[src/rtl/ad5667_i2c_writer_if.sv]
`timescale 1ns/1ps
// ad5667_i2c_writer_if: valid/ready command port and completion status for the AD5667 I2C writer.
interface ad5667_i2c_writer_if;
  logic [7:0]  cmd;
  logic [15:0] data;
  logic        valid;
  logic        ready;
  logic        busy;
  logic        done;
  logic        nack;

  // Register/control side: issues requests, observes status.
  modport master (
    output cmd, data, valid,
    input  ready, busy, done, nack
  );

  // Writer side: accepts requests, reports status.
  modport slave (
    input  cmd, data, valid,
    output ready, busy, done, nack
  );
endinterface

[src/rtl/ad5667_i2c_writer.sv]
`timescale 1ns/1ps
// ad5667_i2c_writer: I2C master issuing 4-byte writes ({addr,W}, cmd, MSB, LSB) to an AD5667.
// Write-only, open-drain pad controls, per-transaction NACK report.
// Optional SCL clock stretching: define AD5667_WRITER_STRETCH_EN.
module ad5667_i2c_writer #(
  parameter logic [6:0]  I2C_ADDR = 7'h0C,
  parameter int unsigned CLK_DIV  = 63
) (
  input  logic               clk_i,
  input  logic               rst_i,
  ad5667_i2c_writer_if.slave cmd_if,
  input  logic               scl_i,
  output logic               scl_oe_o,
  input  logic               sda_i,
  output logic               sda_oe_o
);

  localparam int unsigned CNT_W = $clog2(CLK_DIV);

  typedef enum logic [2:0] {
    IDLE,
    START,
    BIT,
    ACK,
    STOP
  } state_t;

  state_t           state;
  logic [1:0]       qtr;
  logic [2:0]       bit_idx;
  logic [1:0]       byte_idx;
  logic [7:0]       shreg;
  logic [23:0]      pend;
  logic             nack_flag;
  logic [CNT_W-1:0] cnt;

  logic             ready_q;
  logic             busy_q;
  logic             done_q;
  logic             nack_q;

  logic             accept_c;
  logic             tick_c;
  logic             hold_c;

  assign cmd_if.ready = ready_q;
  assign cmd_if.busy  = busy_q;
  assign cmd_if.done  = done_q;
  assign cmd_if.nack  = nack_q;

  assign accept_c = cmd_if.valid & ready_q;
  assign tick_c   = ~hold_c & (cnt == CNT_W'(CLK_DIV - 1));

`ifdef AD5667_WRITER_STRETCH_EN
  // While SCL is released, a slave holding it low freezes the quarter timer.
  assign hold_c = ((state == BIT) || (state == ACK) || (state == STOP)) &&
                  (qtr == 2'd1) && !scl_i;
`else
  logic unused_scl;
  assign unused_scl = scl_i;
  assign hold_c     = 1'b0;
`endif

  // Quarter-period timer; idles at zero so a new transaction starts a fresh quarter.
  always_ff @(posedge clk_i) begin
    if (rst_i || (state == IDLE) || tick_c || hold_c) begin
      cnt <= '0;
    end else begin
      cnt <= cnt + CNT_W'(1);
    end
  end

  // Transaction FSM; pad controls change on the tick that enters each quarter.
  always_ff @(posedge clk_i) begin
    if (rst_i) begin
      state     <= IDLE;
      qtr       <= 2'd0;
      bit_idx   <= 3'd7;
      byte_idx  <= 2'd0;
      shreg     <= 8'h00;
      pend      <= 24'h000000;
      nack_flag <= 1'b0;
      ready_q   <= 1'b1;
      busy_q    <= 1'b0;
      done_q    <= 1'b0;
      nack_q    <= 1'b0;
      scl_oe_o  <= 1'b0;
      sda_oe_o  <= 1'b0;
    end else begin
      done_q <= 1'b0;
      nack_q <= 1'b0;
      case (state)
        IDLE: begin
          scl_oe_o <= 1'b0;
          sda_oe_o <= 1'b0;
          if (accept_c) begin
            shreg     <= {I2C_ADDR, 1'b0};
            pend      <= {cmd_if.cmd, cmd_if.data};
            nack_flag <= 1'b0;
            qtr       <= 2'd0;
            bit_idx   <= 3'd7;
            byte_idx  <= 2'd0;
            ready_q   <= 1'b0;
            busy_q    <= 1'b1;
            state     <= START;
          end
        end

        // q0 bus idle, q1 SDA falls with SCL high, q2 SCL falls.
        START: begin
          if (tick_c) begin
            case (qtr)
              2'd0: begin
                sda_oe_o <= 1'b1;
                qtr      <= 2'd1;
              end
              2'd1: begin
                scl_oe_o <= 1'b1;
                qtr      <= 2'd2;
              end
              default: begin
                sda_oe_o <= ~shreg[7];
                bit_idx  <= 3'd7;
                qtr      <= 2'd0;
                state    <= BIT;
              end
            endcase
          end
        end

        // One data bit: SDA set while SCL low, SCL released for q1/q2, pulled at q3.
        BIT: begin
          if (tick_c) begin
            case (qtr)
              2'd0: begin
                scl_oe_o <= 1'b0;
                qtr      <= 2'd1;
              end
              2'd1: begin
                qtr <= 2'd2;
              end
              2'd2: begin
                scl_oe_o <= 1'b1;
                qtr      <= 2'd3;
              end
              default: begin
                qtr <= 2'd0;
                if (bit_idx == 3'd0) begin
                  sda_oe_o <= 1'b0;
                  state    <= ACK;
                end else begin
                  bit_idx  <= bit_idx - 3'd1;
                  shreg    <= {shreg[6:0], 1'b0};
                  sda_oe_o <= ~shreg[6];
                end
              end
            endcase
          end
        end

        // Ninth clock: SDA released, slave response sampled at the end of q2.
        ACK: begin
          if (tick_c) begin
            case (qtr)
              2'd0: begin
                scl_oe_o <= 1'b0;
                qtr      <= 2'd1;
              end
              2'd1: begin
                qtr <= 2'd2;
              end
              2'd2: begin
                if (sda_i) begin
                  nack_flag <= 1'b1;
                end
                scl_oe_o <= 1'b1;
                qtr      <= 2'd3;
              end
              default: begin
                qtr <= 2'd0;
                if (nack_flag || (byte_idx == 2'd3)) begin
                  sda_oe_o <= 1'b1;
                  state    <= STOP;
                end else begin
                  byte_idx <= byte_idx + 2'd1;
                  shreg    <= pend[23:16];
                  pend     <= {pend[15:0], 8'h00};
                  bit_idx  <= 3'd7;
                  sda_oe_o <= ~pend[23];
                  state    <= BIT;
                end
              end
            endcase
          end
        end

        // q0 both low, q1 SCL rises, q2 SDA rises (stop condition), q3 bus-free hold.
        STOP: begin
          if (tick_c) begin
            case (qtr)
              2'd0: begin
                scl_oe_o <= 1'b0;
                qtr      <= 2'd1;
              end
              2'd1: begin
                sda_oe_o <= 1'b0;
                qtr      <= 2'd2;
              end
              2'd2: begin
                qtr <= 2'd3;
              end
              default: begin
                qtr     <= 2'd0;
                done_q  <= 1'b1;
                nack_q  <= nack_flag;
                ready_q <= 1'b1;
                busy_q  <= 1'b0;
                state   <= IDLE;
              end
            endcase
          end
        end

        default: begin
          state    <= IDLE;
          ready_q  <= 1'b1;
          busy_q   <= 1'b0;
          scl_oe_o <= 1'b0;
          sda_oe_o <= 1'b0;
        end
      endcase
    end
  end

endmodule

[src/flat_wrapper.sv]
// flat-port wrapper written by rule: the top's interface ports become plain ports
module ad5667_i2c_writer_flat 
#(
  parameter logic [6:0]  I2C_ADDR = 7'h0C,
  parameter int unsigned CLK_DIV  = 63
)
  (clk_i, rst_i, scl_i, scl_oe_o, sda_i, sda_oe_o, cmd_if_cmd, cmd_if_data, cmd_if_valid, cmd_if_ready, cmd_if_busy, cmd_if_done, cmd_if_nack);
  ad5667_i2c_writer_if cmd_if_i ();
  input  logic clk_i;
  input  logic rst_i;
  input  logic scl_i;
  output logic scl_oe_o;
  input  logic sda_i;
  output logic sda_oe_o;
  input wire logic [$bits(cmd_if_i.cmd)-1:0] cmd_if_cmd;
  input wire logic [$bits(cmd_if_i.data)-1:0] cmd_if_data;
  input wire logic [$bits(cmd_if_i.valid)-1:0] cmd_if_valid;
  output wire logic [$bits(cmd_if_i.ready)-1:0] cmd_if_ready;
  output wire logic [$bits(cmd_if_i.busy)-1:0] cmd_if_busy;
  output wire logic [$bits(cmd_if_i.done)-1:0] cmd_if_done;
  output wire logic [$bits(cmd_if_i.nack)-1:0] cmd_if_nack;
  assign cmd_if_i.cmd = cmd_if_cmd;
  assign cmd_if_i.data = cmd_if_data;
  assign cmd_if_i.valid = cmd_if_valid;
  assign cmd_if_ready = cmd_if_i.ready;
  assign cmd_if_busy = cmd_if_i.busy;
  assign cmd_if_done = cmd_if_i.done;
  assign cmd_if_nack = cmd_if_i.nack;
  ad5667_i2c_writer #(.I2C_ADDR(I2C_ADDR), .CLK_DIV(CLK_DIV)) u_core (.clk_i(clk_i), .rst_i(rst_i), .cmd_if(cmd_if_i), .scl_i(scl_i), .scl_oe_o(scl_oe_o), .sda_i(sda_i), .sda_oe_o(sda_oe_o));
endmodule
[config.mk]
export PLATFORM = asap7
export DESIGN_NAME = ad5667_i2c_writer_flat
export DESIGN_NICKNAME = d
export VERILOG_FILES = /design/src/rtl/ad5667_i2c_writer_if.sv /design/src/rtl/ad5667_i2c_writer.sv /design/src/flat_wrapper.sv
export SDC_FILE = /design/constraint.sdc
export NUM_CORES = 1
export LEC_CHECK = 0
export BUFFER_PORTS_ARGS = -buffer_cell BUFx2_ASAP7_75t_R
export CAP_MARGIN = 20
export CORE_UTILIZATION = 54
export CORNER = BC
export DETAILED_ROUTE_END_ITERATION = 10
export PLACE_DENSITY = 0.76
export SKIP_CTS_REPAIR_TIMING = 1
export SLEW_MARGIN = 20
export SYNTH_ARGS = -nofsm -noshare
export SYNTH_HDL_FRONTEND = slang
export SYNTH_SLANG_ARGS = --single-unit
export TNS_END_PERCENT = 10
[constraint.sdc]
# times in ps, capacitances in fF
create_clock -name clk_i -period 450 [get_ports clk_i]
set_clock_uncertainty 10 [all_clocks]
set_input_delay 90 -clock clk_i [delete_from_list [all_inputs] [get_ports clk_i]]
set_output_delay 90 -clock clk_i [all_outputs]
set_load 10 [all_outputs]
==> results.json, run 1 <==
{
  "run_status": "completed",
  "core_area_um2": 76.5,
  "syn_to_final_growth_pct": 7.06,
  "drc_errors": 0,
  "via_per_inst": 7.21,
  "ctsRootBufferMaster": "BUFx2",
  "cp_max_fo": 21,
  "hold_viol_final": 0,
  "async_reset_ff_share_pct": 0,
  "max_stage_delay_ps": 68,
  "die-area_um2": 119,
  "synth-warning-count": 1,
  "groute.usage.overall_pct": 7.45,
  "layout_common_cells": "55 x DFFHQNx1, 38 x BUFx2, 33 x NAND2x1, 31 x INVx1, 27 x OA211x2",
  "cts_buffer_depth": 2,
  "grt_pass1_vias": 2739,
  "synth_area_leaders": "DFFHQNx1 38%, OA211x2 7.4%, NAND2x1 6.8%, AOI211x1 6.5%, AND2x2 3.7%",
  "grt_pass1_wl_um": 1190,
  "fin_area_um2": 45.8,
  "first_pass_iters": 4,
  "row_count": 32,
  "crit_type": "flip-flop to flip-flop",
  "cts_max_level": 2,
  "diodes": 0,
  "fin_nets": 368,
  "relSlewSlack_pct": 59.7,
  "wl_per_cell_um": 1.76,
  "worstPathCellList": "INVx1 > OR3x1 > BUFx3 > NAND2x1 > OA211x2 > AOI211x1",
  "clkPwrFrac_pct": 12.9,
  "rsz0062_at_grt": "no",
  "grt_max_degree": 28,
  "drive_gt1_share_pct": 34.8,
  "final_min_period_over_clock_period_pct": 65.8,
  "power.internal_uw": 444,
  "syn_area_um2": 42.7,
  "syn_inst": 319,
  "critPathArrivalTime_ps": 318,
  "cts_tree": "built",
  "hold_class": "flip-flop to flip-flop",
  "ys_seq_area_share_pct": 37.5,
  "place_hpwl_um": 506,
  "drtIter0Drc": 79,
  "io_buffers": 33,
  "ant_nets": 0,
  "routed_wl_um": 711,
  "combPwrFrac_pct": 43.0,
  "synth_flop_cell": "DFFHQNx1",
  "cts_num_sinks": 55,
  "irDropWorstVdd_mv": 3.16,
  "die_w_um": 10.9,
  "num_vias": 2907,
  "startpoint_type": "flip-flop",
  "synth_top_cell_by_area": "DFFHQNx1",
  "place_area_um2": 45.1,
  "path_clk_slew_ps": 35,
  "cp-end-kind": "flip-flop",
  "powerDensity_nw_per_um2": 15600,
  "place.gp.congestion": 0.564,
  "p_leak_uw": 0.0266,
  "setup_tns_ps": 0,
  "yosysUniqueCellTypes": 39,
  "cp_data_required_time_ps": 471,
  "grt-ovfl-total": 0,
  "p_sw_share_pct": 37.9,
  "fp.dieH_um": 10.9,
  "synth_nets": 348,
  "initial_core_util_pct": 55.9,
  "fmax_ghz": 3.38,
  "synth_top_area_share_pct": 37.5,
  "syn_avg_cell_area_um2": 0.134,
  "io_pins": 35,
  "final_max_slew_viol_count": 0,
  "p_seq_share_pct": 44.1,
  "clock_latency_ps": 42,
  "numCtsBuffers": 5,
  "finalSetupViolations": 0,
  "slowest_stage": "DFFHQNx1",
  "worst_slew_pin_slew_ps": 129,
  "period_needed_ps": 296,
  "synth_seq_cells": 55,
  "switching_power_uw": 271,
  "drv_cap": 0,
  "final_common_cell": "DFFHQNx1",
  "fillCellCount": 396
}
routing by layer:
layer | global-route usage, % | part of all wire [%] | up-vias | routed length [um]
M1 | - | - | 1162 | -
M2 | 18.1 | 42 | 1542 | 297
M3 | 13.8 | 45 | 179 | 320
M4 | 2.31 | 9.7 | 24 | 69
M5 | 2.22 | 3.4 | 0 | 24
M6 | 0 | 0 | 0 | 0
M7 | 0 | 0 | - | 0
worst max-delay path: cells and delay by family, from the launching register on:
family / cells / cell delay (ps)
AO/OA/AOI/OAI: 2 / 40
buffers and inverters: 2 / 81
flip-flops: 1 / 68
AND/OR/NAND/NOR: 2 / 76
stage by stage:
| step | hold slack, ps | power, uW | instances | worst slack (ps) | utilization [%] |
|---|---|---|---|---|---|
| 2_1_floorplan | 28.2 | 617 | 319 | 226 | - |
| 3_3_place_gp | 29.4 | 626 | 396 | 139 | 58.9 |
| 3_5_place_dp | 29.4 | 629 | 396 | 138 | 58.9 |
| 4_1_cts | 31.6 | 715 | 403 | 157 | 59.8 |
| 5_1_grt | 32.6 | 737 | 403 | 144 | 59.8 |
| 6_report | 31.2 | 715 | 403 | 154 | 59.8 |
final cells by class:
| class | instances | area [um2] | area share, % |
|---|---|---|---|
| Clock buffer | 7 | 0.714 | 1.56 |
| Inverter | 32 | 1.50 | 3.28 |
| Multi-Input combinational cell | 211 | 23.2 | 50.6 |
| Sequential cell | 55 | 16.0 | 35.0 |
| Tap cell | 64 | 1.87 | 4.08 |
| Timing Repair Buffer | 34 | 2.49 | 5.45 |
cells in the mapped netlist (4+ instances only):
master,number
NAND2x1,33
AND3x1,11
AOI211x1,16
DFFHQNx1,55
AND2x2,18
OAI22x1,5
AO21x1,14
OA21x2,12
BUFx6f,4
NOR2x1,10
OR4x1,4
BUFx2,13
OAI21x1,5
AO22x1,8
OR3x1,10
OR2x2,10
INVx1,31
OA211x2,27
power by group through the flow:
stage	sequential, uW	combinational [uW]	clock, uW
after floorplan	306	311	0
after global placement	323	304	0
after detailed placement	323	306	0
after CTS	315	307	92.8
after global routing	318	321	97.3
final	315	308	92.1
worst paths after layout:
check                               startpoint                            to  slack, ps  depth (start not counted)
setup / recovery  u_core.state[2]$_SDFFE_PP0P_  u_core.pend[18]$_SDFFE_PP0P_        154                          6
hold / removal    u_core.pend[10]$_SDFFE_PP0P_  u_core.pend[10]$_SDFFE_PP0P_         31                          1
setup reg to reg  u_core.state[2]$_SDFFE_PP0P_  u_core.pend[18]$_SDFFE_PP0P_        154                          6
hold reg to reg   u_core.pend[10]$_SDFFE_PP0P_  u_core.pend[10]$_SDFFE_PP0P_         31                          1
registers in the layout, summed over array words and instances, names as in the netlist:
signal,flops
u_core.nack_flag,1
u_core.bit_idx,3
u_core.cnt,6
u_core.cmd_if.busy,1
u_core.cmd_if.ready,1
u_core.sda_oe_o,1
u_core.pend,24
u_core.scl_oe_o,1
u_core.cmd_if.nack,1
u_core.byte_idx,2
u_core.qtr,2
u_core.shreg,8
u_core.state,3
u_core.cmd_if.done,1
logic make-up (layout without fill, tap and decap cells):
kind of cell	count (synthesis)	after routing	synth area share, %
xor gates and xnor gates	2	2	0.750
and+or+nand+nor	111	111	24.5
adders and majority gates	1	1	0.307
AOI/OAI and AO/OA	97	97	28.6
DFF	55	55	37.5
buffers and inverters	53	73	8.32
No activity file was read; power rests on OpenSTA's default activity.
==> run 2, diff against run 1 <==
clock period = 277 ps   (was 450 ps; I/O delays follow)
==> run 2 against run 1 <==
Sequential share of layout area is 0.83 points lower. Die area stayed put. Critical path depth stayed put. Clock power is 100% higher. Count of clock-buffer cells in the layout is 1 higher. Worst hold slack worse by 16 ps. Register-to-register slack worse by 120 ps. Flip-flop and latch count stayed put. Combinational power is 72% higher. Final cell count is 2.5% higher. Power is 70% higher. Critical path type unchanged. Critical endpoint is now u_core.pend[19]$_SDFFE_PP0P_. Largest cell class unchanged.
==> results.json, run 2 (synthesis results as in run 1) <==
{
  "routed_wl_um": 723,
  "first_pass_iters": 4,
  "num_vias": 2862,
  "syn_to_final_growth_pct": 9.65,
  "via_per_inst": 6.93,
  "grt_pass1_vias": 2678,
  "groute.usage.overall_pct": 7.55,
  "irDropWorstVdd_mv": 5.85,
  "io_pins": 35,
  "powerDensity_nw_per_um2": 26000,
  "cts_max_level": 2,
  "relSlewSlack_pct": 71.9,
  "period_needed_ps": 241,
  "hold_viol_final": 0,
  "drtIter0Drc": 88,
  "diodes": 0,
  "critPathArrivalTime_ps": 262,
  "fin_area_um2": 46.9,
  "core_area_um2": 76.5,
  "worst_slew_pin_slew_ps": 90.0,
  "critPathLaunch": "u_core.state[1]$_SDFFE_PP0P_",
  "cp_data_required_time_ps": 298,
  "regArea_um2": 16.0,
  "cts_tree": "built",
  "hold_class": "primary input to flip-flop",
  "fillCellCount": 405,
  "finalSetupViolations": 0,
  "grt_max_degree": 39,
  "cp-end-kind": "flip-flop",
  "final_util_pct": 61.3,
  "final_common_cell": "DFFHQNx1",
  "ant_nets": 0,
  "worstPathCellList": "INVx8 > AND3x4 > AND4x2 > NOR2x2 > BUFx3 > AOI211x1",
  "regToRegStartpoint": "u_core.state[1]$_SDFFE_PP0P_",
  "grt_pass1_wl_um": 1210,
  "die_w_um": 10.9,
  "final_min_period_over_clock_period_pct": 87.1,
  "largest_reg_flops": 24,
  "wl_per_cell_um": 1.75,
  "endpoint": "u_core.pend[19]$_SDFFE_PP0P_",
  "numCtsBuffers": 5,
  "fmax_ghz": 4.15,
  "regMostFlops": "u_core.pend",
  "slowest_stage": "DFFHQNx1",
  "drive_gt1_share_pct": 36.7,
  "rr_endpoint": "u_core.pend[19]$_SDFFE_PP0P_",
  "drc_errors": 0,
  "cts_num_sinks": 55,
  "fin_nets": 377,
  "grt-ovfl-total": 0,
  "r2r_cells": 6,
  "fp.dieH_um": 10.9,
  "io_buffers": 33,
  "crit_buf_inv": 2,
  "setup_tns_ps": 0,
  "final_max_slew_viol_count": 0,
  "top_regs": "u_core.pend (24), u_core.shreg (8), u_core.cnt (6)",
  "cp_max_fo": 15,
  "r2r_setup_slack_ps": 36,
  "startpoint_type": "flip-flop",
  "row_count": 32,
  "max_stage_delay_ps": 70,
  "clock_latency_ps": 43,
  "drv_cap": 0,
  "die-area_um2": 119,
  "layout_common_cells": "55 x DFFHQNx1, 38 x BUFx2, 33 x NAND2x1, 31 x INVx1, 27 x OA211x2",
  "p_leak_uw": 0.0279,
  "run_status": "completed",
  "place_area_um2": 45.8,
  "critPathTopFamily": "simple AND/OR/NAND/NOR gates",
  "initial_core_util_pct": 55.9,
  "multiInputGateArea_um2": 23.2,
  "path_clk_slew_ps": 37,
  "path_depth": 6,
  "cts_buffer_depth": 2,
  "rsz0062_at_grt": "no",
  "ctsRootBufferMaster": "BUFx2",
  "crit_type": "flip-flop to flip-flop",
  "place.gp.congestion": 0.606,
  "place_hpwl_um": 522
}
[run 2: cell count changes in the layout (fill, tap and decap cells not counted)]
cell / before / now
BUFx3: 1 / 10
BUFx12: 1 / 0
BUFx24: 0 / 1
BUFx4f: 1 / 2
[run 2: final cells by class]
class / count / share of cell area, %
clock buffer: 8 / 2.21
inverter: 32 / 3.20
multi-input combinational: 211 / 49.4
sequential: 55 / 34.2
tap: 64 / 3.98
timing repair buffer: 43 / 7.00
[run 2: worst min path at each step]
| stage | from | end | slack (ps) | depth (start not counted) |
|---|---|---|---|---|
| 2_1_floorplan | u_core.pend[10]$_SDFFE_PP0P_ | u_core.pend[10]$_SDFFE_PP0P_ | 28 | 1 |
| 3_3_place_gp | u_core.pend[13]$_SDFFE_PP0P_ | u_core.pend[13]$_SDFFE_PP0P_ | 29 | 1 |
| 3_5_place_dp | u_core.pend[16]$_SDFFE_PP0P_ | u_core.pend[16]$_SDFFE_PP0P_ | 29 | 1 |
| 4_1_cts | rst_i | u_core.state[2]$_SDFFE_PP0P_ | 15 | 2 |
| 5_1_grt | rst_i | u_core.state[2]$_SDFFE_PP0P_ | 15 | 2 |
| 6_report | rst_i | u_core.state[2]$_SDFFE_PP0P_ | 15 | 2 |
[run 2: stage by stage]
| stage | cells | hold slack [ps] | power (uW) | setup WS, ps |
|---|---|---|---|---|
| detailed placement | 405 | 29.4 | 1040 | 38.3 |
| global placement | 405 | 29.4 | 1030 | 40.2 |
| finish | 413 | 14.8 | 1220 | 35.8 |
| floorplan | 319 | 28.2 | 1000 | 55.6 |
| global route | 413 | 15.2 | 1250 | 30.7 |
| CTS | 413 | 14.7 | 1220 | 38.5 |
[run 2: metal layers]
layer / GRT usage [%] / wire length (um) / vias up / part of all wire [%]
M7: 0 / 0 / - / 0
M2: 18.4 / 305 / 1510 / 42
M3: 13.9 / 331 / 147 / 46
M5: 1.94 / 18 / 0 / 2.5
M1: - / - / 1181 / -
M6: 0 / 0 / 0 / 0
M4: 2.61 / 68 / 24 / 9.4
[run 2: power by group]
group	internal [uW]	switching (uW)	total, uW
sequential	435	63.8	498
combinational	241	290	531
clock	90.5	97.9	188
total	766	452	1220
==> run 3, diff against run 2 <==
PLACE_DENSITY = unset   (was 0.76)
PLACE_DENSITY_LB_ADDON = 0.08   (was unset)
==> run 3 against run 2 <==
Routed wire length fell by 0.14%. Die area did not move. Sequential power barely moved. First-iteration DRC count rose by 6.8%. Combinational power barely moved. Worst hold slack improved by 2.5 ps. Final cell count fell by 0.24%. Non-clock buffer count did not move.
==> results.json, run 3 (synthesis results as in run 1) <==
{
  "diodes": 0,
  "ctsRootBufferMaster": "BUFx2",
  "finalSetupViolations": 0,
  "row_count": 32,
  "drv_cap": 0,
  "groute.usage.overall_pct": 7.61,
  "final_common_cell": "DFFHQNx1",
  "worst_slew_pin_slew_ps": 91.2,
  "cts_num_sinks": 55,
  "wl_per_cell_um": 1.75,
  "min_from": "rst_i",
  "grt_pass1_vias": 2721,
  "setup_tns_ps": 0,
  "fp.dieH_um": 10.9,
  "crit_type": "flip-flop to flip-flop",
  "path_clk_slew_ps": 34,
  "io_buffers": 33,
  "cts_buffer_depth": 2,
  "fin_nets": 377,
  "die-area_um2": 119,
  "startpoint_type": "flip-flop",
  "cts_max_level": 2,
  "cts_tree": "built",
  "relSlewSlack_pct": 71.5,
  "numCtsBuffers": 5,
  "holdPathEnd": "u_core.state[2]$_SDFFE_PP0P_",
  "io_pins": 35,
  "cp_max_fo": 13,
  "hold_viol_final": 0,
  "die_w_um": 10.9,
  "first_pass_iters": 4,
  "initial_core_util_pct": 55.9,
  "rr_endpoint": "u_core.pend[20]$_SDFFE_PP0P_",
  "worst_hold_path.num_cells": 2,
  "routed_wl_um": 722,
  "place_hpwl_um": 525,
  "grt_max_degree": 39,
  "irDropWorstVdd_mv": 6.38,
  "powerDensity_nw_per_um2": 24800,
  "grt_pass1_wl_um": 1210,
  "cp-end-kind": "flip-flop",
  "r2r_setup_slack_ps": 36,
  "drc_errors": 0,
  "hold_class": "primary input to flip-flop",
  "regMostFlops": "u_core.pend",
  "cp_data_required_time_ps": 297,
  "largest_reg_flops": 24,
  "final_min_period_over_clock_period_pct": 87.0,
  "via_per_inst": 7.05,
  "period_needed_ps": 241,
  "final_max_slew_viol_count": 0,
  "p_leak_uw": 0.0274,
  "top_regs": "u_core.pend (24), u_core.shreg (8), u_core.cnt (6)",
  "p_total_uw": 1150,
  "num_vias": 2904,
  "drive_gt1_share_pct": 36.5,
  "run_status": "completed",
  "grt-ovfl-total": 0,
  "regToRegStartpoint": "u_core.state[1]$_SDFFE_PP0P_",
  "r2r_cells": 6,
  "drtIter0Drc": 94,
  "clock_latency_ps": 43,
  "layout_common_cells": "55 x DFFHQNx1, 39 x BUFx2, 33 x NAND2x1, 31 x INVx1, 27 x OA211x2",
  "place.gp.congestion": 0.606,
  "critPathArrivalTime_ps": 261,
  "syn_to_final_growth_pct": 8.42,
  "ant_nets": 0,
  "rsz0062_at_grt": "no",
  "core_area_um2": 76.5,
  "fmax_ghz": 4.15
}
[run 3: cell types whose count changed in the layout (fill, tap and decap cells not counted), sizes merged]
| cell | delta |
|---|---|
| BUF | -2 |
| INV | +1 |
[run 3: through the flow]
stage / hold slack, ps / instances / utilization [%] / setup slack [ps] / area, um2
floorplan: 28.2 / 319 / - / 55.6 / 42.7
global placement: 29.4 / 405 / 59.9 / 37.3 / 45.8
detailed placement: 29.5 / 405 / 59.9 / 37.7 / 45.8
CTS: 15.6 / 412 / 60.6 / 36.7 / 46.3
global route: 16.4 / 412 / 60.6 / 28.3 / 46.3
finish: 17.3 / 412 / 60.6 / 35.9 / 46.3
[run 3: routing by layer]
layer  global-route usage (%)  wire length (um)  up-vias
M1                          -                 -     1180
M2                       19.5               326     1559
M3                       13.3               312      142
M4                       2.17                58       23
M5                       2.33                25        0
M6                          0                 0        0
M7                          0                 0        -
[run 3: critical path, stage by stage (launching register included)]
cell,delay [ps]
DFFHQNx1,70
INVx8,15
AND3x4,29
AND4x2,35
NOR2x2,21
BUFx3,32
AOI211x1,12
[run 3: worst max path at each step]
stage,from,end,slack (ps),cells after the start
after floorplan,u_core.cnt[3]$_SDFF_PP0_,u_core.shreg[4]$_SDFFE_PP0P_,56,7
after detailed placement,u_core.state[1]$_SDFFE_PP0P_,u_core.state[0]$_SDFFE_PP0P_,38,6
final,u_core.state[1]$_SDFFE_PP0P_,u_core.pend[20]$_SDFFE_PP0P_,36,6
after global placement,u_core.state[1]$_SDFFE_PP0P_,u_core.state[0]$_SDFFE_PP0P_,37,6
after CTS,u_core.state[1]$_SDFFE_PP0P_,u_core.pend[12]$_SDFFE_PP0P_,37,6
after global routing,u_core.state[1]$_SDFFE_PP0P_,u_core.pend[19]$_SDFFE_PP0P_,28,6
[run 3: layout make-up]
| cell class | instances | area (um2) |
|---|---|---|
| timing repair buffer | 43 | 3.28 |
| multi-input combinational | 211 | 23.2 |
| clock buffer | 6 | 0.437 |
| tap | 64 | 1.87 |
| inverter | 32 | 1.50 |
| clock inverter | 1 | 0.0729 |
| fill | 435 | 30.2 |
| sequential | 55 | 16.0 |
[run 3: power breakdown]
group | switching (uW) | internal (uW)
logic | 288 | 241
clock network | 91.8 | 31.6
registers | 64.1 | 435
